Note: the PDK is modified. The flow below ran on ASAP7 with modified .lib files, in which the cells' delays, pin capacitances and power were randomly rescaled. The results are therefore not those of the original ASAP7. The other PDK files (.lef, .gds, wire RC) are unchanged.

$ cat src/rtl/tqvp_dlmiles_i2c_pkg.sv
// Shared constants for the I2C timebase: bus-rate divisors at 64 MHz,
// default compare limits and compare channel assignments.
package tqvp_dlmiles_i2c_pkg;

  localparam int unsigned DIV_FASTPLUS = 3;
  localparam int unsigned DIV_FAST     = 9;
  localparam int unsigned DIV_STANDARD = 39;
  localparam int unsigned DIV_SLOW     = 399;

  localparam int unsigned CMP_EDGEWAIT = 2;
  localparam int unsigned CMP_PREWAIT  = 6;
  localparam int unsigned CMP_SCLHIGH  = 7;
  localparam int unsigned CMP_SCLLOW   = 9;
  localparam int unsigned CMP_TIMEOUT  = 511;

  localparam int unsigned CH_EDGEWAIT = 0;
  localparam int unsigned CH_PREWAIT  = 1;
  localparam int unsigned CH_SCLHIGH  = 2;
  localparam int unsigned CH_SCLLOW   = 3;
  localparam int unsigned CH_TIMEOUT  = 4;
  localparam int unsigned NUM_CH      = 5;

  localparam int unsigned SUBTICK_W = 4;

endpackage

$ cat src/rtl/tqvp_dlmiles_i2c_prescaler.sv
// Programmable clock prescaler: emits one tick every div_limit_i+1 running clocks.
module tqvp_dlmiles_i2c_prescaler #(
  parameter int unsigned DIV_W = 10
) (
  input  logic             clk,
  input  logic             rst,
  input  logic             run_i,
  input  logic             clear_i,
  input  logic [DIV_W-1:0] div_limit_i,
  output logic             tick_o
);

  logic [DIV_W-1:0] div_cnt_q, div_cnt_d;

  // Divisor is sampled only on reload, so a new limit waits for the current period.
  always_comb begin
    div_cnt_d = div_cnt_q;
    if (clear_i) begin
      div_cnt_d = '0;
    end else if (run_i) begin
      if (div_cnt_q == '0) div_cnt_d = div_limit_i;
      else                 div_cnt_d = div_cnt_q - DIV_W'(1);
    end
  end

  always_ff @(posedge clk) begin
    if (rst) div_cnt_q <= '0;
    else     div_cnt_q <= div_cnt_d;
  end

  assign tick_o = run_i && (div_cnt_q == '0);

endmodule

$ cat src/rtl/tqvp_dlmiles_i2c_timebase.sv
// I2C timebase: prescaler, tick counter with overflow flag, pulse/sticky
// compare channels and an SCL idle / not-idle monitor.
module tqvp_dlmiles_i2c_timebase
  import tqvp_dlmiles_i2c_pkg::*;
#(
  parameter int unsigned CNT_W  = 12,
  parameter int unsigned DIV_W  = 10,
  parameter int unsigned NCMP   = NUM_CH,
  parameter int unsigned IDLE_W = 4
) (
  input  logic                  clk,
  input  logic                  rst,
  input  logic                  timer_run_i,
  input  logic                  timer_clear_i,
  input  logic [DIV_W-1:0]      div_limit_i,
  input  logic [NCMP*CNT_W-1:0] cmp_limit_i,
  input  logic [NCMP-1:0]       cmp_sticky_i,
  output logic                  stb_tick_o,
  output logic [NCMP-1:0]       stb_cmp_o,
  output logic                  stb_first_o,
  output logic                  stb_overflow_o,
  output logic [CNT_W-1:0]      count_o,
  input  logic                  scl_i,
  input  logic                  idle_reset_i,
  input  logic                  idle_arm_i,
  input  logic [IDLE_W-1:0]     idle_limit_i,
  output logic                  idle_strobe_o,
  output logic                  idle_notidle_o
);

  logic tick;
  logic tick_eff;

  tqvp_dlmiles_i2c_prescaler #(.DIV_W(DIV_W)) u_prescaler (
    .clk        (clk),
    .rst        (rst),
    .run_i      (timer_run_i),
    .clear_i    (timer_clear_i),
    .div_limit_i(div_limit_i),
    .tick_o     (tick)
  );

  assign stb_tick_o = tick;
  // A clear swallows a coincident tick for the counter and compare channels.
  assign tick_eff   = tick && !timer_clear_i;

  logic [CNT_W-1:0] count_q, count_d;
  logic             ovf_q, ovf_d;
  logic             first_q, first_d;

  always_comb begin
    count_d = count_q;
    ovf_d   = ovf_q;
    first_d = 1'b0;
    if (timer_clear_i) begin
      count_d = '0;
      ovf_d   = 1'b0;
    end else if (tick_eff) begin
      count_d = count_q + CNT_W'(1);
      if (&count_q) ovf_d = 1'b1;
    end
  end

  always_ff @(posedge clk) begin
    if (rst) begin
      count_q <= '0;
      ovf_q   <= 1'b0;
      first_q <= 1'b1;
    end else begin
      count_q <= count_d;
      ovf_q   <= ovf_d;
      first_q <= first_d;
    end
  end

  assign count_o        = count_q;
  assign stb_overflow_o = ovf_q;
  assign stb_first_o    = first_q;

  for (genvar k = 0; k < NCMP; k++) begin : g_cmp
    logic hit;
    logic sticky_q, sticky_d;

    assign hit = tick_eff && (count_q == cmp_limit_i[k*CNT_W +: CNT_W]);

    always_comb begin
      sticky_d = sticky_q;
      if (timer_clear_i)                 sticky_d = 1'b0;
      else if (cmp_sticky_i[k] && hit)   sticky_d = 1'b1;
    end

    always_ff @(posedge clk) begin
      if (rst) sticky_q <= 1'b0;
      else     sticky_q <= sticky_d;
    end

    assign stb_cmp_o[k] = cmp_sticky_i[k] ? sticky_q : hit;
  end

  logic [SUBTICK_W-1:0] sub_q, sub_d;
  logic [IDLE_W-1:0]    unit_q, unit_d;
  logic                 notidle_q, notidle_d;

  // Idle measurement counts ticks of continuous SCL high, in 16-tick units.
  always_comb begin
    sub_d     = sub_q;
    unit_d    = unit_q;
    notidle_d = notidle_q;
    if (!scl_i || idle_reset_i) begin
      sub_d  = '0;
      unit_d = '0;
    end else if (tick) begin
      sub_d = sub_q + SUBTICK_W'(1);
      if ((&sub_q) && !(&unit_q)) unit_d = unit_q + IDLE_W'(1);
    end
    if (!idle_arm_i)  notidle_d = 1'b0;
    else if (!scl_i)  notidle_d = 1'b1;
  end

  always_ff @(posedge clk) begin
    if (rst) begin
      sub_q     <= '0;
      unit_q    <= '0;
      notidle_q <= 1'b0;
    end else begin
      sub_q     <= sub_d;
      unit_q    <= unit_d;
      notidle_q <= notidle_d;
    end
  end

  assign idle_strobe_o  = scl_i && (unit_q >= idle_limit_i);
  assign idle_notidle_o = notidle_q;

endmodule

$ cat config.mk
export PLATFORM = asap7
export DESIGN_NAME = tqvp_dlmiles_i2c_timebase
export DESIGN_NICKNAME = d
export VERILOG_FILES = /design/src/rtl/tqvp_dlmiles_i2c_pkg.sv /design/src/rtl/tqvp_dlmiles_i2c_prescaler.sv /design/src/rtl/tqvp_dlmiles_i2c_timebase.sv
export SDC_FILE = /design/constraint.sdc
export NUM_CORES = 1
export LEC_CHECK = 0
export BC_NLDM_LIB_FILES = /design/modified/asap7sc7p5t_AO_RVT_FF_nldm_211120.lib /design/modified/asap7sc7p5t_INVBUF_RVT_FF_nldm_220122.lib /design/modified/asap7sc7p5t_OA_RVT_FF_nldm_211120.lib /design/modified/asap7sc7p5t_SIMPLE_RVT_FF_nldm_211120.lib /design/modified/asap7sc7p5t_SEQ_RVT_FF_nldm_220123.lib
export BUFFER_PORTS_ARGS = -buffer_cell BUFx2_ASAP7_75t_R
export CAP_MARGIN = 5
export CORE_UTILIZATION = 38
export CORNER = BC
export DETAILED_ROUTE_END_ITERATION = 10
export GPL_TIMING_DRIVEN = 0
export MAX_ROUTING_LAYER = M5
export PLACE_DENSITY = 0.73
export SETUP_SLACK_MARGIN = 5.0
export SYNTH_ARGS = -nofsm -noshare
export SYNTH_HDL_FRONTEND = slang
export SYNTH_SLANG_ARGS = --single-unit
$ cat constraint.sdc
# times in ps, capacitances in fF
create_clock -name clk -period 460 [get_ports clk]
set_clock_uncertainty 10 [all_clocks]
set_input_delay 115 -clock clk [delete_from_list [all_inputs] [get_ports clk]]
set_output_delay 115 -clock clk [all_outputs]
set_load 10 [all_outputs]
$ cat asap7_excerpts/config.mk
# Excerpt of asap7/config.mk
# A value set with ?= is a default, which the design's own settings replace.
export DONT_USE_CELLS          = *x1p*_ASAP7* *xp*_ASAP7*
export DONT_USE_CELLS          += SDF* ICG*
export MIN_ROUTING_LAYER       ?= M2
export MIN_CLK_ROUTING_LAYER   ?= M4
export MAX_ROUTING_LAYER       ?= M7
$ cat asap7_excerpts/tech.lef
# Excerpt of asap7/lef/asap7_tech_1x_201209.lef
LAYER M2
  TYPE ROUTING ;
  DIRECTION HORIZONTAL ;
  WIDTH 0.018 ;
  PITCH 0.045 0.036 ;
END M2
LAYER M3
  TYPE ROUTING ;
  DIRECTION VERTICAL ;
  PITCH 0.036 ;
  WIDTH 0.018 ;
END M3
LAYER M4
  TYPE ROUTING ;
  DIRECTION HORIZONTAL ;
  PITCH 0.048 ;
  WIDTH 0.024 ;
END M4
LAYER M5
  TYPE ROUTING ;
  DIRECTION VERTICAL ;
  PITCH 0.048 ;
  WIDTH 0.024 ;
END M5
LAYER M6
  TYPE ROUTING ;
  DIRECTION HORIZONTAL ;
  PITCH 0.064 ;
  WIDTH 0.032 ;
END M6
LAYER M7
  TYPE ROUTING ;
  DIRECTION VERTICAL ;
  PITCH 0.064 ;
  WIDTH 0.032 ;
  TYPE ROUTING ;
  DIRECTION VERTICAL ;
END M7
# Excerpt of asap7/lef/asap7sc7p5t_28_R_1x_220121a.lef
SITE asap7sc7p5t
  CLASS CORE ;
  SIZE 0.054 BY 0.270 ;
END asap7sc7p5t
$ cat asap7_excerpts/setRC.tcl
# Excerpt of asap7/setRC.tcl
# kohm/um and fF/um, for estimates until the routed wires are extracted.
set_layer_rc -layer M2 -resistance 4.62311E-02 -capacitance 1.84542E-01
set_layer_rc -layer M3 -resistance 3.63251E-02 -capacitance 1.53955E-01
set_layer_rc -layer M4 -resistance 2.03083E-02 -capacitance 1.89434E-01
set_layer_rc -layer M5 -resistance 1.93005E-02 -capacitance 1.71593E-01
set_layer_rc -layer M6 -resistance 1.18619E-02 -capacitance 1.76146E-01
set_layer_rc -layer M7 -resistance 1.25311E-02 -capacitance 1.47030E-01
set_wire_rc -signal -resistance 3.23151E-02 -capacitance 1.73323E-01
set_wire_rc -clock -resistance 5.13971E-02 -capacitance 1.44549E-01
$ cat asap7_excerpts/modified/cells.lib
/* modified .lib (not the original values) */
/* Excerpt of the modified library that the flow read. Cells: for some kinds of gate, the type with
   the most instances after synthesis of run 1. It also covers part of the worst setup path after
   layout of run 1. Delay tables are given for some arcs of that path, cut to the rows and columns
   near its slews and loads. Of an arc's conditions, only those that set its delay on the path are
   kept. The other tables are samples, cut to their first index points. Units and nominal
   conditions, the same in each file, are given once. Other cells, attributes and tables are
   omitted. */
/* /design/modified/asap7sc7p5t_AO_RVT_FF_nldm_211120.lib (modified) */
library (asap7sc7p5t_AO_RVT_FF_nldm_211120) {
  delay_model : table_lookup;
  capacitive_load_unit (1,ff);
  leakage_power_unit : "1pW";
  time_unit : "1ps";
  voltage_unit : "1V";
  nom_voltage : 0.77;
  lu_table_template (delay_template_7x7_x1) {
    variable_1 : input_net_transition;
    variable_2 : total_output_net_capacitance;
  }
  power_lut_template (power_template_7x7_x1) {
    variable_1 : input_transition_time;
    variable_2 : total_output_net_capacitance;
  }
  cell (AO21x1_ASAP7_75t_R) {
    area : 0.08748;
    pin (Y) {
      direction : output;
      function : "(A1 * A2) + (B)";
      timing () {
        related_pin : "B";
        timing_sense : positive_unate;
        timing_type : combinational;
        when : "(!A1 * A2)";
        cell_rise (delay_template_7x7_x1) {
          index_1 ("5, 10");
          index_2 ("0.72, 1.44");
          values ( \
            "7.13667, 8.60961", \
            "8.16394, 9.6175" \
          );
        }
      }
    }
    pin (A1) {
      direction : input;
      capacitance : 0.508407;
      rise_capacitance : 0.508407;
      fall_capacitance : 0.50151;
    }
    pin (A2) {
      direction : input;
      capacitance : 0.520022;
      rise_capacitance : 0.520022;
      fall_capacitance : 0.519881;
    }
    pin (B) {
      direction : input;
      capacitance : 0.52026;
      rise_capacitance : 0.513991;
      fall_capacitance : 0.52026;
    }
  }
  cell (AO31x2_ASAP7_75t_R) {
    area : 0.23328;
    leakage_power () {
      value : 263.623;
    }
    pin (Y) {
      direction : output;
      function : "(A1 * A2 * A3) + (B)";
      internal_power () {
        related_pin : "B";
        when : "(!A1 * !A2 * !A3)";
        rise_power (power_template_7x7_x1) {
          index_1 ("5, 10, 20");
          index_2 ("1.44, 2.88");
          values ( \
            "0.140356, 0.148917", \
            "0.130937, 0.138116", \
            "0.124061, 0.128392" \
          );
        }
      }
    }
    pin (A1) {
      direction : input;
      capacitance : 1.01402;
      rise_capacitance : 1.0006;
      fall_capacitance : 1.01402;
    }
    pin (A2) {
      direction : input;
      capacitance : 0.949289;
      rise_capacitance : 0.949289;
      fall_capacitance : 0.947945;
    }
    pin (A3) {
      direction : input;
      capacitance : 0.941032;
      rise_capacitance : 0.941032;
      fall_capacitance : 0.939745;
    }
    pin (B) {
      direction : input;
      capacitance : 0.816696;
      rise_capacitance : 0.816696;
      fall_capacitance : 0.816138;
    }
  }
}
/* /design/modified/asap7sc7p5t_INVBUF_RVT_FF_nldm_220122.lib (modified) */
library (asap7sc7p5t_INVBUF_RVT_FF_nldm_211120) {
  lu_table_template (delay_template_7x7_x1) {
    variable_1 : input_net_transition;
    variable_2 : total_output_net_capacitance;
  }
  cell (BUFx2_ASAP7_75t_R) {
    area : 0.0729;
    leakage_power () {
      value : 135.687;
    }
    pin (Y) {
      direction : output;
      function : "A";
      timing () {
        related_pin : "A";
        timing_sense : positive_unate;
        timing_type : combinational;
        cell_rise (delay_template_7x7_x1) {
          index_1 ("5, 10, 20");
          index_2 ("2.88, 5.76, 11.52");
          values ( \
            "9.08748, 11.5481, 16.2041", \
            "10.0091, 12.4713, 17.1265", \
            "11.6401, 14.096, 18.7505" \
          );
        }
      }
    }
    pin (A) {
      direction : input;
      capacitance : 0.513567;
      rise_capacitance : 0.513567;
      fall_capacitance : 0.513268;
    }
  }
  cell (BUFx3_ASAP7_75t_R) {
    area : 0.08748;
    pin (Y) {
      direction : output;
      function : "A";
      timing () {
        related_pin : "A";
        timing_sense : positive_unate;
        timing_type : combinational;
        cell_rise (delay_template_7x7_x1) {
          index_1 ("10, 20");
          index_2 ("2.88, 5.76, 11.52");
          values ( \
            "8.86656, 10.5986, 13.7829", \
            "10.497, 12.2366, 15.3951" \
          );
        }
      }
    }
    pin (A) {
      direction : input;
      capacitance : 0.617227;
      rise_capacitance : 0.617096;
      fall_capacitance : 0.617227;
    }
  }
  cell (INVx1_ASAP7_75t_R) {
    area : 0.04374;
    leakage_power () {
      value : 71.1033;
    }
    pin (Y) {
      direction : output;
      function : "!A";
      timing () {
        related_pin : "A";
        timing_sense : negative_unate;
        timing_type : combinational;
        cell_rise (delay_template_7x7_x1) {
          index_1 ("5, 10, 20");
          index_2 ("0.72, 1.44");
          values ( \
            "4.42733, 6.11076", \
            "5.68724, 7.54427", \
            "7.47025, 9.93696" \
          );
        }
      }
    }
    pin (A) {
      direction : input;
      capacitance : 0.594833;
      rise_capacitance : 0.5948;
      fall_capacitance : 0.594833;
    }
  }
}
/* /design/modified/asap7sc7p5t_OA_RVT_FF_nldm_211120.lib (modified) */
library (asap7sc7p5t_OA_RVT_FF_nldm_211120) {
  lu_table_template (delay_template_7x7_x1) {
    variable_1 : input_net_transition;
    variable_2 : total_output_net_capacitance;
  }
  cell (OA21x2_ASAP7_75t_R) {
    area : 0.10206;
    leakage_power () {
      value : 230.866;
    }
    pin (Y) {
      direction : output;
      function : "(A1 * B) + (A2 * B)";
      timing () {
        related_pin : "A1";
        timing_sense : positive_unate;
        timing_type : combinational;
        cell_rise (delay_template_7x7_x1) {
          index_1 ("5, 10, 20");
          index_2 ("1.44, 2.88, 5.76");
          values ( \
            "8.52125, 9.89998, 12.2616", \
            "9.31748, 10.6965, 13.0563", \
            "10.8441, 12.2089, 14.5639" \
          );
        }
      }
    }
    pin (A1) {
      direction : input;
      capacitance : 0.643091;
      rise_capacitance : 0.634525;
      fall_capacitance : 0.643091;
    }
    pin (A2) {
      direction : input;
      capacitance : 0.67443;
      rise_capacitance : 0.67443;
      fall_capacitance : 0.674358;
    }
    pin (B) {
      direction : input;
      capacitance : 0.661774;
      rise_capacitance : 0.661774;
      fall_capacitance : 0.654422;
    }
  }
}
/* /design/modified/asap7sc7p5t_SIMPLE_RVT_FF_nldm_211120.lib (modified) */
library (asap7sc7p5t_SIMPLE_RVT_FF_nldm_250407) {
  lu_table_template (delay_template_7x7) {
    variable_1 : input_net_transition;
    variable_2 : total_output_net_capacitance;
  }
  power_lut_template (power_template_7x7) {
    variable_1 : input_transition_time;
    variable_2 : total_output_net_capacitance;
  }
  cell (AND3x1_ASAP7_75t_R) {
    area : 0.08748;
    cell_leakage_power : 70.2857;
    leakage_power () {
      value : 70.2857;
    }
    pin (Y) {
      direction : output;
      function : "(A * B * C)";
    }
    pin (A) {
      direction : input;
      capacitance : 0.581457;
      rise_capacitance : 0.580656;
      fall_capacitance : 0.581457;
    }
    pin (B) {
      direction : input;
      capacitance : 0.545078;
      rise_capacitance : 0.545078;
      fall_capacitance : 0.535136;
    }
    pin (C) {
      direction : input;
      capacitance : 0.574421;
      rise_capacitance : 0.574421;
      fall_capacitance : 0.563795;
    }
  }
  cell (AND4x1_ASAP7_75t_R) {
    area : 0.10206;
    pin (Y) {
      direction : output;
      function : "(A * B * C * D)";
      timing () {
        related_pin : "B";
        timing_sense : positive_unate;
        timing_type : combinational;
        cell_rise (delay_template_7x7) {
          index_1 ("5, 10, 20");
          index_2 ("2.88, 5.76");
          values ( \
            "15.1541, 19.6859", \
            "15.6416, 20.1733", \
            "16.7016, 21.2325" \
          );
        }
      }
    }
    pin (A) {
      direction : input;
      capacitance : 0.585255;
      rise_capacitance : 0.584185;
      fall_capacitance : 0.585255;
    }
    pin (B) {
      direction : input;
      capacitance : 0.546335;
      rise_capacitance : 0.546335;
      fall_capacitance : 0.536951;
    }
    pin (C) {
      direction : input;
      capacitance : 0.544779;
      rise_capacitance : 0.544779;
      fall_capacitance : 0.534562;
    }
    pin (D) {
      direction : input;
      capacitance : 0.56075;
      rise_capacitance : 0.56075;
      fall_capacitance : 0.549885;
    }
  }
  cell (AND5x1_ASAP7_75t_R) {
    area : 0.11664;
    pin (Y) {
      direction : output;
      function : "(A * B * C * D * E)";
      timing () {
        related_pin : "B";
        timing_sense : positive_unate;
        timing_type : combinational;
        cell_rise (delay_template_7x7) {
          index_1 ("10, 20");
          index_2 ("5.76, 11.52");
          values ( \
            "22.3989, 30.9962", \
            "23.4748, 32.0794" \
          );
        }
      }
    }
    pin (A) {
      direction : input;
      capacitance : 0.503545;
      rise_capacitance : 0.501883;
      fall_capacitance : 0.503545;
    }
    pin (B) {
      direction : input;
      capacitance : 0.463725;
      rise_capacitance : 0.463725;
      fall_capacitance : 0.454708;
    }
    pin (C) {
      direction : input;
      capacitance : 0.462467;
      rise_capacitance : 0.462467;
      fall_capacitance : 0.452647;
    }
    pin (D) {
      direction : input;
      capacitance : 0.462181;
      rise_capacitance : 0.462181;
      fall_capacitance : 0.451822;
    }
    pin (E) {
      direction : input;
      capacitance : 0.49876;
      rise_capacitance : 0.49876;
      fall_capacitance : 0.487628;
    }
  }
  cell (AND5x2_ASAP7_75t_R) {
    area : 0.2916;
    pin (Y) {
      direction : output;
      function : "(A * B * C * D * E)";
      timing () {
        related_pin : "A";
        timing_sense : positive_unate;
        timing_type : combinational;
        cell_rise (delay_template_7x7) {
          index_1 ("5, 10, 20");
          index_2 ("5.76, 11.52, 23.04");
          values ( \
            "15.6847, 20.5833, 29.3135", \
            "16.3221, 21.2299, 29.9538", \
            "17.6687, 22.5629, 31.3061" \
          );
        }
      }
    }
    pin (A) {
      direction : input;
      capacitance : 0.967101;
      rise_capacitance : 0.964119;
      fall_capacitance : 0.967101;
    }
    pin (B) {
      direction : input;
      capacitance : 0.924354;
      rise_capacitance : 0.924354;
      fall_capacitance : 0.896755;
    }
    pin (C) {
      direction : input;
      capacitance : 0.952647;
      rise_capacitance : 0.952647;
      fall_capacitance : 0.924808;
    }
    pin (D) {
      direction : input;
      capacitance : 0.92301;
      rise_capacitance : 0.92301;
      fall_capacitance : 0.892003;
    }
    pin (E) {
      direction : input;
      capacitance : 0.912579;
      rise_capacitance : 0.912579;
      fall_capacitance : 0.881538;
    }
  }
  cell (NAND2x1_ASAP7_75t_R) {
    area : 0.08748;
    cell_leakage_power : 116.836;
    leakage_power () {
      value : 116.836;
    }
    pin (Y) {
      direction : output;
      function : "(!A) + (!B)";
      timing () {
        related_pin : "A";
        timing_sense : negative_unate;
        timing_type : combinational;
        cell_rise (delay_template_7x7) {
          index_1 ("5, 10, 20");
          index_2 ("0.72, 1.44");
          values ( \
            "5.58356, 7.02518", \
            "6.76367, 8.2139", \
            "8.8519, 10.5774" \
          );
        }
      }
    }
    pin (A) {
      direction : input;
      capacitance : 0.992662;
      rise_capacitance : 0.992662;
      fall_capacitance : 0.961685;
    }
    pin (B) {
      direction : input;
      capacitance : 0.994106;
      rise_capacitance : 0.992625;
      fall_capacitance : 0.994106;
    }
  }
  cell (NOR2x1_ASAP7_75t_R) {
    area : 0.08748;
    cell_leakage_power : 104.131;
    leakage_power () {
      value : 104.131;
    }
    pin (Y) {
      direction : output;
      function : "(!A * !B)";
      timing () {
        related_pin : "A";
        timing_sense : negative_unate;
        timing_type : combinational;
        cell_rise (delay_template_7x7) {
          index_1 ("5, 10, 20");
          index_2 ("0.72, 1.44");
          values ( \
            "4.8051, 6.14292", \
            "5.6682, 7.04872", \
            "6.78015, 8.42611" \
          );
        }
      }
    }
    pin (A) {
      direction : input;
      capacitance : 1.11123;
      rise_capacitance : 1.07381;
      fall_capacitance : 1.11123;
    }
    pin (B) {
      direction : input;
      capacitance : 1.12627;
      rise_capacitance : 1.12627;
      fall_capacitance : 1.12427;
    }
  }
  cell (OR4x1_ASAP7_75t_R) {
    area : 0.10206;
    cell_leakage_power : 94.2403;
    leakage_power () {
      value : 94.2403;
    }
    pin (Y) {
      direction : output;
      function : "(A) + (B) + (C) + (D)";
      timing () {
        related_pin : "A";
        timing_sense : positive_unate;
        timing_type : combinational;
        cell_rise (delay_template_7x7) {
          index_1 ("5, 10");
          index_2 ("0.72, 1.44");
          values ( \
            "6.34353, 7.6533", \
            "7.24991, 8.56126" \
          );
        }
      }
    }
    pin (A) {
      direction : input;
      capacitance : 0.689777;
      rise_capacitance : 0.689777;
      fall_capacitance : 0.688149;
    }
    pin (B) {
      direction : input;
      capacitance : 0.644327;
      rise_capacitance : 0.632251;
      fall_capacitance : 0.644327;
    }
    pin (C) {
      direction : input;
      capacitance : 0.642951;
      rise_capacitance : 0.629649;
      fall_capacitance : 0.642951;
    }
    pin (D) {
      direction : input;
      capacitance : 0.661965;
      rise_capacitance : 0.647504;
      fall_capacitance : 0.661965;
    }
  }
  cell (XOR2x2_ASAP7_75t_R) {
    area : 0.16038;
    cell_leakage_power : 373.796;
    leakage_power () {
      value : 373.796;
    }
    pin (Y) {
      direction : output;
      function : "(A * !B) + (!A * B)";
      timing () {
        related_pin : "A";
        timing_sense : non_unate;
        timing_type : combinational;
        cell_rise (delay_template_7x7) {
          index_1 ("5, 10");
          index_2 ("1.44, 2.88, 5.76");
          values ( \
            "19.4808, 21.6611, 25.3725", \
            "20.7183, 22.902, 26.6127" \
          );
        }
      }
      internal_power () {
        related_pin : "B";
        rise_power (power_template_7x7) {
          index_1 ("5, 10");
          index_2 ("1.44, 2.88");
          values ( \
            "1.61462, 1.63148", \
            "1.59933, 1.6196" \
          );
        }
      }
    }
    pin (A) {
      direction : input;
      capacitance : 0.906202;
      rise_capacitance : 0.836034;
      fall_capacitance : 0.906202;
    }
    pin (B) {
      direction : input;
      capacitance : 0.984383;
      rise_capacitance : 0.984383;
      fall_capacitance : 0.978432;
    }
  }
}
/* /design/modified/asap7sc7p5t_SEQ_RVT_FF_nldm_220123.lib (modified) */
library (asap7sc7p5t_SEQ_RVT_FF_nldm_220123) {
  lu_table_template (delay_template_7x7) {
    variable_1 : input_net_transition;
    variable_2 : total_output_net_capacitance;
  }
  power_lut_template (passive_power_template_7x1) {
    variable_1 : input_transition_time;
  }
  cell (DFFHQNx1_ASAP7_75t_R) {
    area : 0.2916;
    leakage_power () {
      value : 180.838;
    }
    pin (QN) {
      direction : output;
      function : "IQN";
      timing () {
        related_pin : "CLK";
        timing_sense : non_unate;
        timing_type : rising_edge;
        cell_rise (delay_template_7x7) {
          index_1 ("5, 10, 20");
          index_2 ("0.72, 1.44");
          values ( \
            "29.3668, 32.265", \
            "30.7352, 33.5988", \
            "32.9658, 35.8657" \
          );
        }
      }
    }
    pin (CLK) {
      direction : input;
      capacitance : 0.485469;
      rise_capacitance : 0.481228;
      fall_capacitance : 0.485469;
      internal_power () {
        when : "(!D * !QN)";
        fall_power (passive_power_template_7x1) {
          index_1 ("5, 10");
          values ( \
            "0.532855, 0.528554" \
          );
        }
      }
    }
    pin (D) {
      direction : input;
      capacitance : 0.577855;
      rise_capacitance : 0.577855;
      fall_capacitance : 0.575908;
    }
    ff (IQN,IQNN) {
      clocked_on : "CLK";
      next_state : "!D";
    }
  }
}
Results with the modified .lib:
* Use of the excerpt's cells after synthesis of run 1
** Instances and area
- XOR2x2 :: count 56, area 8.981 µm²
- DFFHQNx1 :: count 38, area 11.081 µm²
- INVx1 :: count 38, area 1.662 µm²
- AND3x1 :: count 19, area 1.662 µm²
- AND4x1 :: count 18, area 1.837 µm²
- OA21x2 :: count 17, area 1.735 µm²
- AND5x1 :: count 12, area 1.400 µm²
- BUFx2 :: count 11, area 0.802 µm²
- NOR2x1 :: count 10, area 0.875 µm²
- AO31x2 :: count 8, area 1.866 µm²
- OR4x1 :: count 7, area 0.714 µm²
- BUFx3 :: count 6, area 0.525 µm²
- NAND2x1 :: count 6, area 0.525 µm²
- AO21x1 :: count 5, area 0.437 µm²
- AND5x2 :: count 1, area 0.292 µm²
- types not in the excerpt (21) :: count 77, area 9.127 µm²
- total :: count 329, area 43.521 µm²

* Cell delays on the worst setup path of the routed design of run 1
Loads are pin plus wire capacitance. Wire resistance can move a delay away from a plain table lookup.
** Launch
- Path kind :: in2out
- Arrival at the input port :: 115.0 ps
** Arcs
- BUFx2 :: arc A->Y, edge in and out rise->rise, wire delay to the input 0.0 ps, slew at the input 0.1 ps, fanout 5, output load 5.19 fF, arc delay 9.8 ps, arrival at the output 124.8 ps
- AND5x2 :: arc A->Y, edge in and out rise->rise, wire delay to the input 0.9 ps, slew at the input 12.0 ps, fanout 6, output load 5.88 fF, arc delay 16.5 ps, arrival at the output 142.2 ps
- BUFx3 :: arc A->Y, edge in and out rise->rise, wire delay to the input 0.3 ps, slew at the input 14.2 ps, fanout 10, output load 8.63 fF, arc delay 12.5 ps, arrival at the output 154.9 ps
- AND4x1 :: arc B->Y, edge in and out rise->rise, wire delay to the input 0.4 ps, slew at the input 13.0 ps, fanout 4, output load 3.11 fF, arc delay 16.1 ps, arrival at the output 171.4 ps
- AND5x1 :: arc B->Y, edge in and out rise->rise, wire delay to the input 0.5 ps, slew at the input 13.7 ps, fanout 1, output load 0.63 fF, arc delay 15.1 ps, arrival at the output 187.0 ps
- AO21x1 :: arc B->Y, edge in and out rise->rise, wire delay to the input 0.1 ps, slew at the input 6.3 ps, fanout 1, output load 0.61 fF, arc delay 7.2 ps, arrival at the output 194.3 ps
- BUFx2 :: arc A->Y, edge in and out rise->rise, wire delay to the input 0.0 ps, slew at the input 4.8 ps, fanout 1, output load 10.36 fF, arc delay 14.5 ps, arrival at the output 208.8 ps
** At the end point
- Arrival time :: 210.1 ps
- Data required time :: 335.0 ps
- Path slack :: 124.9 ps

Results with the modified .lib:
==> results by group, run 1 <==
Logic synthesis
  – Post-Syn Instances: between 300 and 400
  – Number of synthesized register bits: 38
  – Synth area leader: DFFHQNx1
  – Seq/Total Area, Yosys: 25.46%
  – Largest cells by area after synthesis: DFFHQNx1, XOR2x2, AO31x2
  – Top cell type's share of synthesized area: around a quarter
  – Yosys cell types: 36
  – Top_reg_cell synth: DFFHQNx1
  – Most frequent cell after synthesis: XOR2x2
  – Mapped cell area: 43.52 um2
  – Asr flop ratio synth: 0%
  – Synthesized area per cell: 0.1323 um2
  – YS warnings: 1
  – Post-synth top cells: XOR2x2, DFFHQNx1, INVx1
  – Syn Nets: roughly 420

Timing
  – RSZ-0062 raised after global routing: no
  – Max_slew headroom: 89.13%
  – Final hold slack: 22.53 ps
  – Final period utilization: 72.84%
  – Worst Slack Setup Final: 124.9 ps
  – Max frequency: 2.984 GHz
  – Final Setup Violations: 0
  – TNS Setup: 0 ps
  – Period minus WS final: 335.1 ps
  – Slew Viols, Final: 0
  – Worst slew pin tran: 34.78 ps
  – Endpoints failing hold: 0

Route
  – M2 Routed Length: 412 um
  – DRT Pass-1 Iters: 3
  – Total wire length: 996 um
  – Vias per cell: ~6.4
  – Drt wl/cell: about 1.9 um
  – 1st-iter DRT viols: 55
  – ANT nets after route: 0
  – M4 wire length: 59 um
  – DRC Markers: 0
  – Via count: 3359
  – M3 WL: 458 um

Layout
  – Ant diodes: 0
  – Layout Nets: 529
  – Layout area overhead: 24.76%
  – Layout cell share with drive strength beyond 1: between 50% and 60%

Critical path
  – Crit-path cells: BUFx2 -> AND5x2 -> BUFx3 -> AND4x1 -> AND5x1 -> AO21x1 -> BUFx2
  – Most numerous cell on the critical path: BUFx2
  – Setup Crit Path Kind: in -> out
  – R2r startpoint: u_prescaler.div_cnt_q[4]
  – Setup crit end kind: output port
  – Crit-path slowest cell: AND5x2
  – R2R depth: 5
  – Cell depth of the worst setup path: 7
  – Max incr delay on CP: 16 ps
  – Crit Reg-Reg Endpoint: sub_q[3]
  – Crit path arrival time: 210 ps
  – Setup crit start kind: primary input
  – CP Buf/Inv Count: 3
  – Crit-path max FO: 10
  – Reg2reg setup slack: 322 ps
  – Worst endpoint required time: 335 ps
  – Top delay family on crit path: simple AND/OR/NAND/NOR gates

Clock tree
  – Hold_buf cts: 0
  – Buffer depth of the longest clock path: 2
  – Num CTS Buffers: 5
  – Root Buffer: BUFx4
  – Cts repair resizes: 0
  – Setup bufs post-CTS: 0
  – H-tree depth: 2
  – Worst-Skew Late Latency: 24 ps
  – Clock Pin Slew Worst Setup and Hold Paths: 10 ps
  – CTS tree: done
  – Clk sink count: 38

Pwr
  – Total power: 0.2698 mW
  – Pwr Density: ~5000 mW/mm2
  – VDD IR-drop max: approximately 0.0016 V
  – Static Leakage: 63.69 nW

Global routing
  – Vias in the first global route: 3259
  – Pin count of the biggest net entering global routing: 12
  – Total track usage: 9.611%
  – Global-route wire length before repair: 1561 um
  – Grt ovf: 0

Floorplanning
  – Initial Util: 38.85%
  – DIE AREA: 161.3 um2
  – Ports: approximately 110
  – CORE AREA: ~110 um2
  – Die Height: 12.70 um
  – Die width: roughly 13 um
  – Row cnt: 39

Placement
  – Buffers on Ports: between 100 and 150
  – Detailed Place HPWL: approximately 800 um
  – Pre-CTS WS: ~130 ps
  – GPL Wtd Cong: 0.6024

Min path
  – Worst hold path startpoint: stb_overflow_o
  – Hold Path End: stb_overflow_o
  – Hold Crit Depth: 1
  – Worst hold path class: reg -> reg

Outcome
  – Status: finished clean

Run
  – Max cap viols: 0
==> cell usage in the layout (no fill, tap or decap), types with 6 or more instances in the layout <==
master	netlist	layout
BUFx2	11	118
XOR2x2	56	56
INVx1	38	38
DFFHQNx1	38	38
AND3x1	19	19
AND4x1	18	18
AND2x2	18	18
OA21x2	17	17
AND5x1	12	12
NOR2x1	10	10
OA211x2	9	9
AO31x2	8	8
XNOR2x2	8	8
OR4x1	7	7
BUFx3	6	6
NAND2x1	6	6
OR3x1	6	6
==> routing by layer <==
metal  part of all wire (%)  vias up  GRT usage [%]
M1                        -     1365              -
M2                       41     1754          16.96
M3                       46      168          14.61
M4                      5.9       72          1.343
M5                      6.5        0          3.076
M6                        0        0              -
M7                        0        -              -
==> registers in the layout (all words and copies together) (netlist names) <==
| name | cells |
|---|---|
| u_prescaler.div_cnt_q | 10 |
| stb_first_o | 1 |
| sub_q | 4 |
| g_cmp.sticky_q | 5 |
| unit_q | 4 |
| idle_notidle_o | 1 |
| stb_overflow_o | 1 |
| count_o | 12 |
==> through the flow <==
step	cell area (um2)	cells	util, %
after floorplan	43.52	329	-
after global placement	53.60	514	47.85
after detailed placement	53.60	514	47.85
after CTS	54.30	521	48.47
after global routing	54.30	521	48.47
final	54.30	521	48.47
==> area by class of cell <==
class / count / area [um2]
plain buffers: 23 / 2.172
clock buffers: 6 / 0.6269
clock inverters: 1 / 0.07290
fillers: 581 / 57.72
inverters: 39 / 1.720
multi-input cells: 229 / 28.55
flip-flops and latches: 38 / 11.08
well taps: 78 / 2.274
repair buffers: 107 / 7.800
==> cell families (layout without fill, tap and decap cells) <==
logic type | after synthesis | count (layout) | share of synthesized area [%]
AO/OA/AOI/OAI | 57 | 57 | 17.05
XOR/XNOR | 64 | 64 | 23.58
buffers and inverters | 62 | 176 | 8.945
flip-flops | 38 | 38 | 25.46
AND/OR/NAND/NOR | 108 | 108 | 24.96
==> how the worst max path moves through the flow <==
stage | from | endpoint | slack (ps)
after global routing | timer_run_i | stb_cmp_o[3] | 121
final | timer_run_i | stb_cmp_o[3] | 125
after global placement | timer_run_i | stb_cmp_o[3] | 125
after detailed placement | timer_run_i | stb_cmp_o[3] | 126
after floorplan | timer_run_i | stb_cmp_o[3] | 140
after CTS | timer_run_i | stb_cmp_o[3] | 125
==> where the power goes <==
| group | leakage (nW) | switching [mW] | internal (mW) |
|---|---|---|---|
| registers | 7.49 | 0.00272 | 0.0943 |
| clock network | 0.836 | 0.0387 | 0.0389 |
| logic | 55.4 | 0.0400 | 0.0552 |
(Power assumes the default switching activity.)
==> inputs of run 2 (changes only) <==
--- a/config.mk
+++ b/config.mk
@@ -13,7 +13,7 @@
 export DETAILED_ROUTE_END_ITERATION = 10
 export GPL_TIMING_DRIVEN = 0
 export MAX_ROUTING_LAYER = M5
-export PLACE_DENSITY = 0.73
+export PLACE_DENSITY = 0.76
 export SETUP_SLACK_MARGIN = 5.0
 export SYNTH_ARGS = -nofsm -noshare
 export SYNTH_HDL_FRONTEND = slang
==> constraint.sdc (replaced) <==
# times in ps, capacitances in fF
create_clock -name clk -period 300 [get_ports clk]
set_clock_uncertainty 10 [all_clocks]
set_input_delay 75 -clock clk [delete_from_list [all_inputs] [get_ports clk]]
set_output_delay 75 -clock clk [all_outputs]
set_load 10 [all_outputs]
Results with the modified .lib:
==> results by group, run 2 (same netlist as run 1, synthesis figures left out) <==
Clock tree
  – Clk sink count: 38
  – Cts repair resizes: 0
  – Worst-Skew Late Latency: 24 ps
  – CTS tree: done
  – Root Buffer: BUFx4
  – Hold_buf cts: 0
  – Num CTS Buffers: 5
  – Buffer depth of the longest clock path: 2
  – Setup bufs post-CTS: 0
  – Clock Pin Slew Worst Setup and Hold Paths: 11 ps
  – H-tree depth: 2

Layout
  – Layout Nets: 529
  – Most common cell after layout, fill and taps aside: BUFx2
  – Max reg flops: 12
  – Most frequent cells in the layout: BUFx2, XOR2x2, INVx1, DFFHQNx1, AND3x1
  – Layout area overhead: 25.76%
  – Ant diodes: 0
  – Final Util: between 40% and 50%
  – Layout cell share with drive strength beyond 1: 59.23%

Route
  – Drt wl/cell: 1.975 um
  – DRT Pass-1 Iters: 4
  – DRC Markers: 0
  – Vias per cell: 6.513
  – 1st-iter DRT viols: 38
  – ANT nets after route: 0
  – Via count: 3400
  – Total wire length: just over 1000 um

Global routing
  – Global-route wire length before repair: about 1600 um
  – Vias in the first global route: 3330
  – Total track usage: around a tenth
  – Grt ovf: 0
  – Pin count of the biggest net entering global routing: 13

Pwr
  – Static Leakage: 64.40 nW
  – Pwr Density: between 8000 and 9000 mW/mm2
  – VDD IR-drop max: between 0.003 and 0.004 V
  – Total power: roughly 0.47 mW

Floorplanning
  – DIE AREA: 161.3 um2
  – CORE AREA: 112.0 um2
  – Ports: 108
  – Initial Util: 38.85%
  – Die width: approximately 13 um
  – Row cnt: 39
  – Die Height: 12.70 um

Timing
  – Final Setup Violations: 0
  – RSZ-0062 raised after global routing: no
  – Slew Viols, Final: 0
  – Worst Slack Setup Final: 45.56 ps
  – TNS Setup: 0 ps
  – Period minus WS final: between 200 and 300 ps
  – Endpoints failing hold: 0
  – Worst slew pin tran: 34.94 ps
  – Final period utilization: roughly 85%
  – Max_slew headroom: 89.08%
  – Max frequency: 3.930 GHz
  – Final hold slack: 22.00 ps

Critical path
  – Setup Crit Path Kind: in -> out
  – Crit path arrival time: 169 ps
  – Worst endpoint required time: about 220 ps
  – Setup crit start kind: primary input
  – Setup crit end kind: output port
  – Crit-path max FO: 10

Placement
  – Buffers on Ports: between 100 and 150
  – Pre-CTS WS: 44.90 ps
  – GPL Wtd Cong: roughly 0.60
  – Detailed Place HPWL: slightly above 800 um

Min path
  – Worst hold path class: reg -> reg

Run
  – Max cap viols: 0

Outcome
  – Status: finished clean
-- run 2: cell types whose count changed in the layout (fill, tap and decap cells not counted) --
cell | before | now
BUFx24 | 0 | 1
-- run 2: cell type report --
class	instances	area (um2)
Multi-Input combinational cell	229	28.55
Sequential cell	38	11.08
Timing Repair Buffer	107	7.800
Buffer	23	2.172
Clock inverter	1	0.07290
Fill cell	546	57.28
Clock buffer	7	1.064
Inverter	39	1.720
Tap cell	78	2.274
-- run 2: worst max-delay path, stage by stage --
cell	delay [ps]
BUFx2	10
AND5x2	17
BUFx3	12
AND4x1	16
AND5x1	15
AO21x1	7
BUFx2	14
-- run 2: path summary, 6_finish.rpt --
path                                               start        endpoint  slack [ps]  cells past startpoint
worst max register to register  u_prescaler.div_cnt_q[4]        sub_q[3]         162                      5
worst max-delay path                         timer_run_i    stb_cmp_o[3]          46                      7
worst min-delay path                      stb_overflow_o  stb_overflow_o          22                      1
worst min register to register            stb_overflow_o  stb_overflow_o          22                      1
-- run 2: per-stage QoR --
stage	instances	area, um2
global route	522	54.73
CTS	522	54.73
floorplan	329	43.52
global placement	514	53.60
finish	522	54.73
detailed placement	514	53.60
-- run 2: report_power, final --
group	switching (mW)	internal [mW]
clock network	0.0641	0.113
logic	0.0620	0.0846
registers	0.00409	0.144
total	0.130	0.342
-- run 2: metal layers --
layer	vias up	wire, um	GRT usage, %
M1	1366	-	-
M2	1760	385	17.43
M3	211	494	15.43
M4	63	91	1.563
M5	0	60	3.101
M6	0	0	-
M7	-	0	-
==> inputs of run 3 (changes only) <==
--- a/config.mk
+++ b/config.mk
@@ -5,6 +5,7 @@
 export SDC_FILE = /design/constraint.sdc
 export NUM_CORES = 1
 export LEC_CHECK = 0
+export ABC_AREA = 1
 export BC_NLDM_LIB_FILES = /design/modified/asap7sc7p5t_AO_RVT_FF_nldm_211120.lib /design/modified/asap7sc7p5t_INVBUF_RVT_FF_nldm_220122.lib /design/modified/asap7sc7p5t_OA_RVT_FF_nldm_211120.lib /design/modified/asap7sc7p5t_SIMPLE_RVT_FF_nldm_211120.lib /design/modified/asap7sc7p5t_SEQ_RVT_FF_nldm_220123.lib
 export BUFFER_PORTS_ARGS = -buffer_cell BUFx2_ASAP7_75t_R
 export CAP_MARGIN = 5
@@ -13,7 +14,7 @@
 export DETAILED_ROUTE_END_ITERATION = 10
 export GPL_TIMING_DRIVEN = 0
 export MAX_ROUTING_LAYER = M5
-export PLACE_DENSITY = 0.76
+export PLACE_DENSITY = 0.72
 export SETUP_SLACK_MARGIN = 5.0
 export SYNTH_ARGS = -nofsm -noshare
 export SYNTH_HDL_FRONTEND = slang
==> constraint.sdc (replaced) <==
# times in ps, capacitances in fF
create_clock -name clk -period 240 [get_ports clk]
set_clock_uncertainty 10 [all_clocks]
set_input_delay 60 -clock clk [delete_from_list [all_inputs] [get_ports clk]]
set_output_delay 60 -clock clk [all_outputs]
set_load 10 [all_outputs]
Results with the modified .lib:
==> results by group, run 3 <==
Clock tree
  – Clock Pin Slew Worst Setup and Hold Paths: 10 ps
  – Buffer depth of the longest clock path: 2
  – Cts repair resizes: 0
  – Worst-Skew Late Latency: 24 ps
  – Hold_buf cts: 0
  – H-tree depth: 2
  – Clk sink count: 38
  – Setup bufs post-CTS: 0
  – Num CTS Buffers: 5
  – CTS tree: done
  – Root Buffer: BUFx4

Global routing
  – Pin count of the biggest net entering global routing: 12
  – Grt ovf: 0
  – Grt M3 use: 15.43%
  – Vias in the first global route: 3821
  – Global-route wire length before repair: between 1500 and 2000 um
  – M4 Use GR: 2.804%
  – Total track usage: 9.912%
  – Gr busiest metal: M2
  – M2 capacity usage during global routing: 16.61%

Route
  – Total wire length: roughly 1100 um
  – DRT Pass-1 Iters: 3
  – Via count: 3958
  – Vias per cell: 6.223
  – DRC Markers: 0
  – Drt wl/cell: ~1.8 um
  – 1st-iter DRT viols: 53
  – ANT nets after route: 0

Timing
  – TNS Setup: 0 ps
  – Period minus WS final: 219.3 ps
  – Worst slew pin tran: 42.76 ps
  – Worst Slack Setup Final: 20.71 ps
  – Max_slew headroom: 86.64%
  – Final period utilization: approximately nine tenths
  – Endpoints failing hold: 0
  – Max frequency: roughly 4.6 GHz
  – Final Setup Violations: 0
  – RSZ-0062 raised after global routing: no
  – Slew Viols, Final: 0

Pwr
  – Pwr Density: 8907 mW/mm2
  – VDD IR-drop max: 0.003629 V
  – Static Leakage: 66.64 nW

Logic synthesis
  – Most frequent cell after synthesis: NOR2x1
  – Post-synth top cells: NOR2x1, NAND2x1, INVx1
  – Synthesized area per cell: 0.1149 um2
  – Number of synthesized register bits: 38
  – Mapped cell area: 50.23 um2
  – Largest cells by area after synthesis: DFFHQNx1, NOR2x1, XOR2x2
  – Top cell type's share of synthesized area: roughly 22%
  – Yosys cell types: 33
  – Synth area leader: DFFHQNx1
  – Syn Nets: 523
  – Top_reg_cell synth: DFFHQNx1
  – Seq/Total Area, Yosys: 22.06%
  – Post-Syn Instances: 437
  – YS warnings: 1
  – Asr flop ratio synth: 0%

Critical path
  – Reg2reg setup slack: 111 ps
  – Crit path arrival time: 149 ps
  – Setup crit start kind: flip-flop
  – Worst Setup SP: count_o[9]
  – R2R depth: 7
  – Setup Crit Path Kind: reg -> out
  – Setup crit end kind: output port
  – Crit-path max FO: 10
  – R2r startpoint: u_prescaler.div_cnt_q[0]
  – Crit Reg-Reg Endpoint: count_o[3]
  – Worst endpoint required time: 170 ps
  – Crit path capture: stb_cmp_o[2]

Floorplanning
  – Die width: 13.50 um
  – Initial Util: 38.69%
  – Die Height: approximately 13 um
  – CORE AREA: 129.8 um2
  – DIE AREA: between 150 and 200 um2
  – Ports: 108
  – Row cnt: 42

Min path
  – Worst hold path class: reg -> reg

Placement
  – Detailed Place HPWL: 925.6 um
  – Pre-CTS WS: 25.31 ps
  – GPL Wtd Cong: 0.5967
  – Placed instance area: approximately 60 um2
  – Buffers on Ports: ~110

Layout
  – Max reg flops: 12
  – Most frequent cells in the layout: BUFx2, NOR2x1, NAND2x1
  – Ant diodes: 0
  – Layout Nets: 637
  – Most common cell after layout, fill and taps aside: BUFx2
  – Layout area overhead: 21.95%
  – Fin area: 61.25 um2
  – Layout cell share with drive strength beyond 1: 43.30%

Run
  – Max cap viols: 0

Outcome
  – Status: finished clean
[run 3: critical path, cell delays in order, from the launching register on]
cell and delay [ps]:
DFFHQNx1 41, BUFx2 18, AND2x2 10, NOR2x1 5
NAND2x1 5, NOR2x1 6, AND3x1 13, NAND2x1 6
OAI21x1 4, BUFx2 15
[run 3: logic make-up (layout without fill, tap and decap cells)]
family | after synthesis | after routing | share of synthesized area [%]
xor gates and xnor gates | 31 | 31 | 9.898
buffers and inverters | 65 | 180 | 8.215
and+or+nand+nor | 216 | 216 | 39.83
AOI/OAI and AO/OA | 87 | 87 | 20.00
DFF | 38 | 38 | 22.06
[run 3: metrics by stage]
| stage | hold WS (ps) | utilization [%] | cells | power, mW |
|---|---|---|---|---|
| floorplan | 17.43 | - | 437 | 0.3323 |
| global placement | 18.03 | 46.59 | 628 | 0.3905 |
| detailed placement | 18.39 | 46.59 | 628 | 0.3926 |
| CTS | 18.63 | 47.18 | 636 | 0.5497 |
| global route | 18.97 | 47.18 | 636 | 0.5650 |
| finish | 18.40 | 47.18 | 636 | 0.5456 |
[run 3: worst min path at each step]
stage,startpoint,to,slack [ps],depth (start not counted)
after global placement,sub_q[2],sub_q[2],18,1
after CTS,g_cmp[2].sticky_q,g_cmp[2].sticky_q,19,1
after floorplan,sub_q[2],sub_q[2],17,1
after detailed placement,g_cmp[2].sticky_q,g_cmp[2].sticky_q,18,1
after global routing,g_cmp[2].sticky_q,g_cmp[2].sticky_q,19,1
final,g_cmp[2].sticky_q,g_cmp[2].sticky_q,18,1
[run 3: area by class of cell]
class                   count  area [um2]
clock inverters             1     0.07290
inverters                  46       2.114
flip-flops and latches     38       11.08
fillers                   705       68.57
multi-input cells         334       35.02
plain buffers              19       2.012
clock buffers               7      0.6998
well taps                  84       2.449
repair buffers            107       7.800
[run 3: routing by layer]
layer	part of all wire, %	wire, um
M2	40	448
M3	46	522
M4	9.4	106
M5	4.5	51
M6	0	0
M7	0	0
[run 3: power breakdown]
part	switching (mW)	total, mW	internal [mW]
logic	0.0969	0.203	0.106
clock network	0.0766	0.157	0.0808
registers	0.00470	0.185	0.181
total	0.178	0.546	0.367
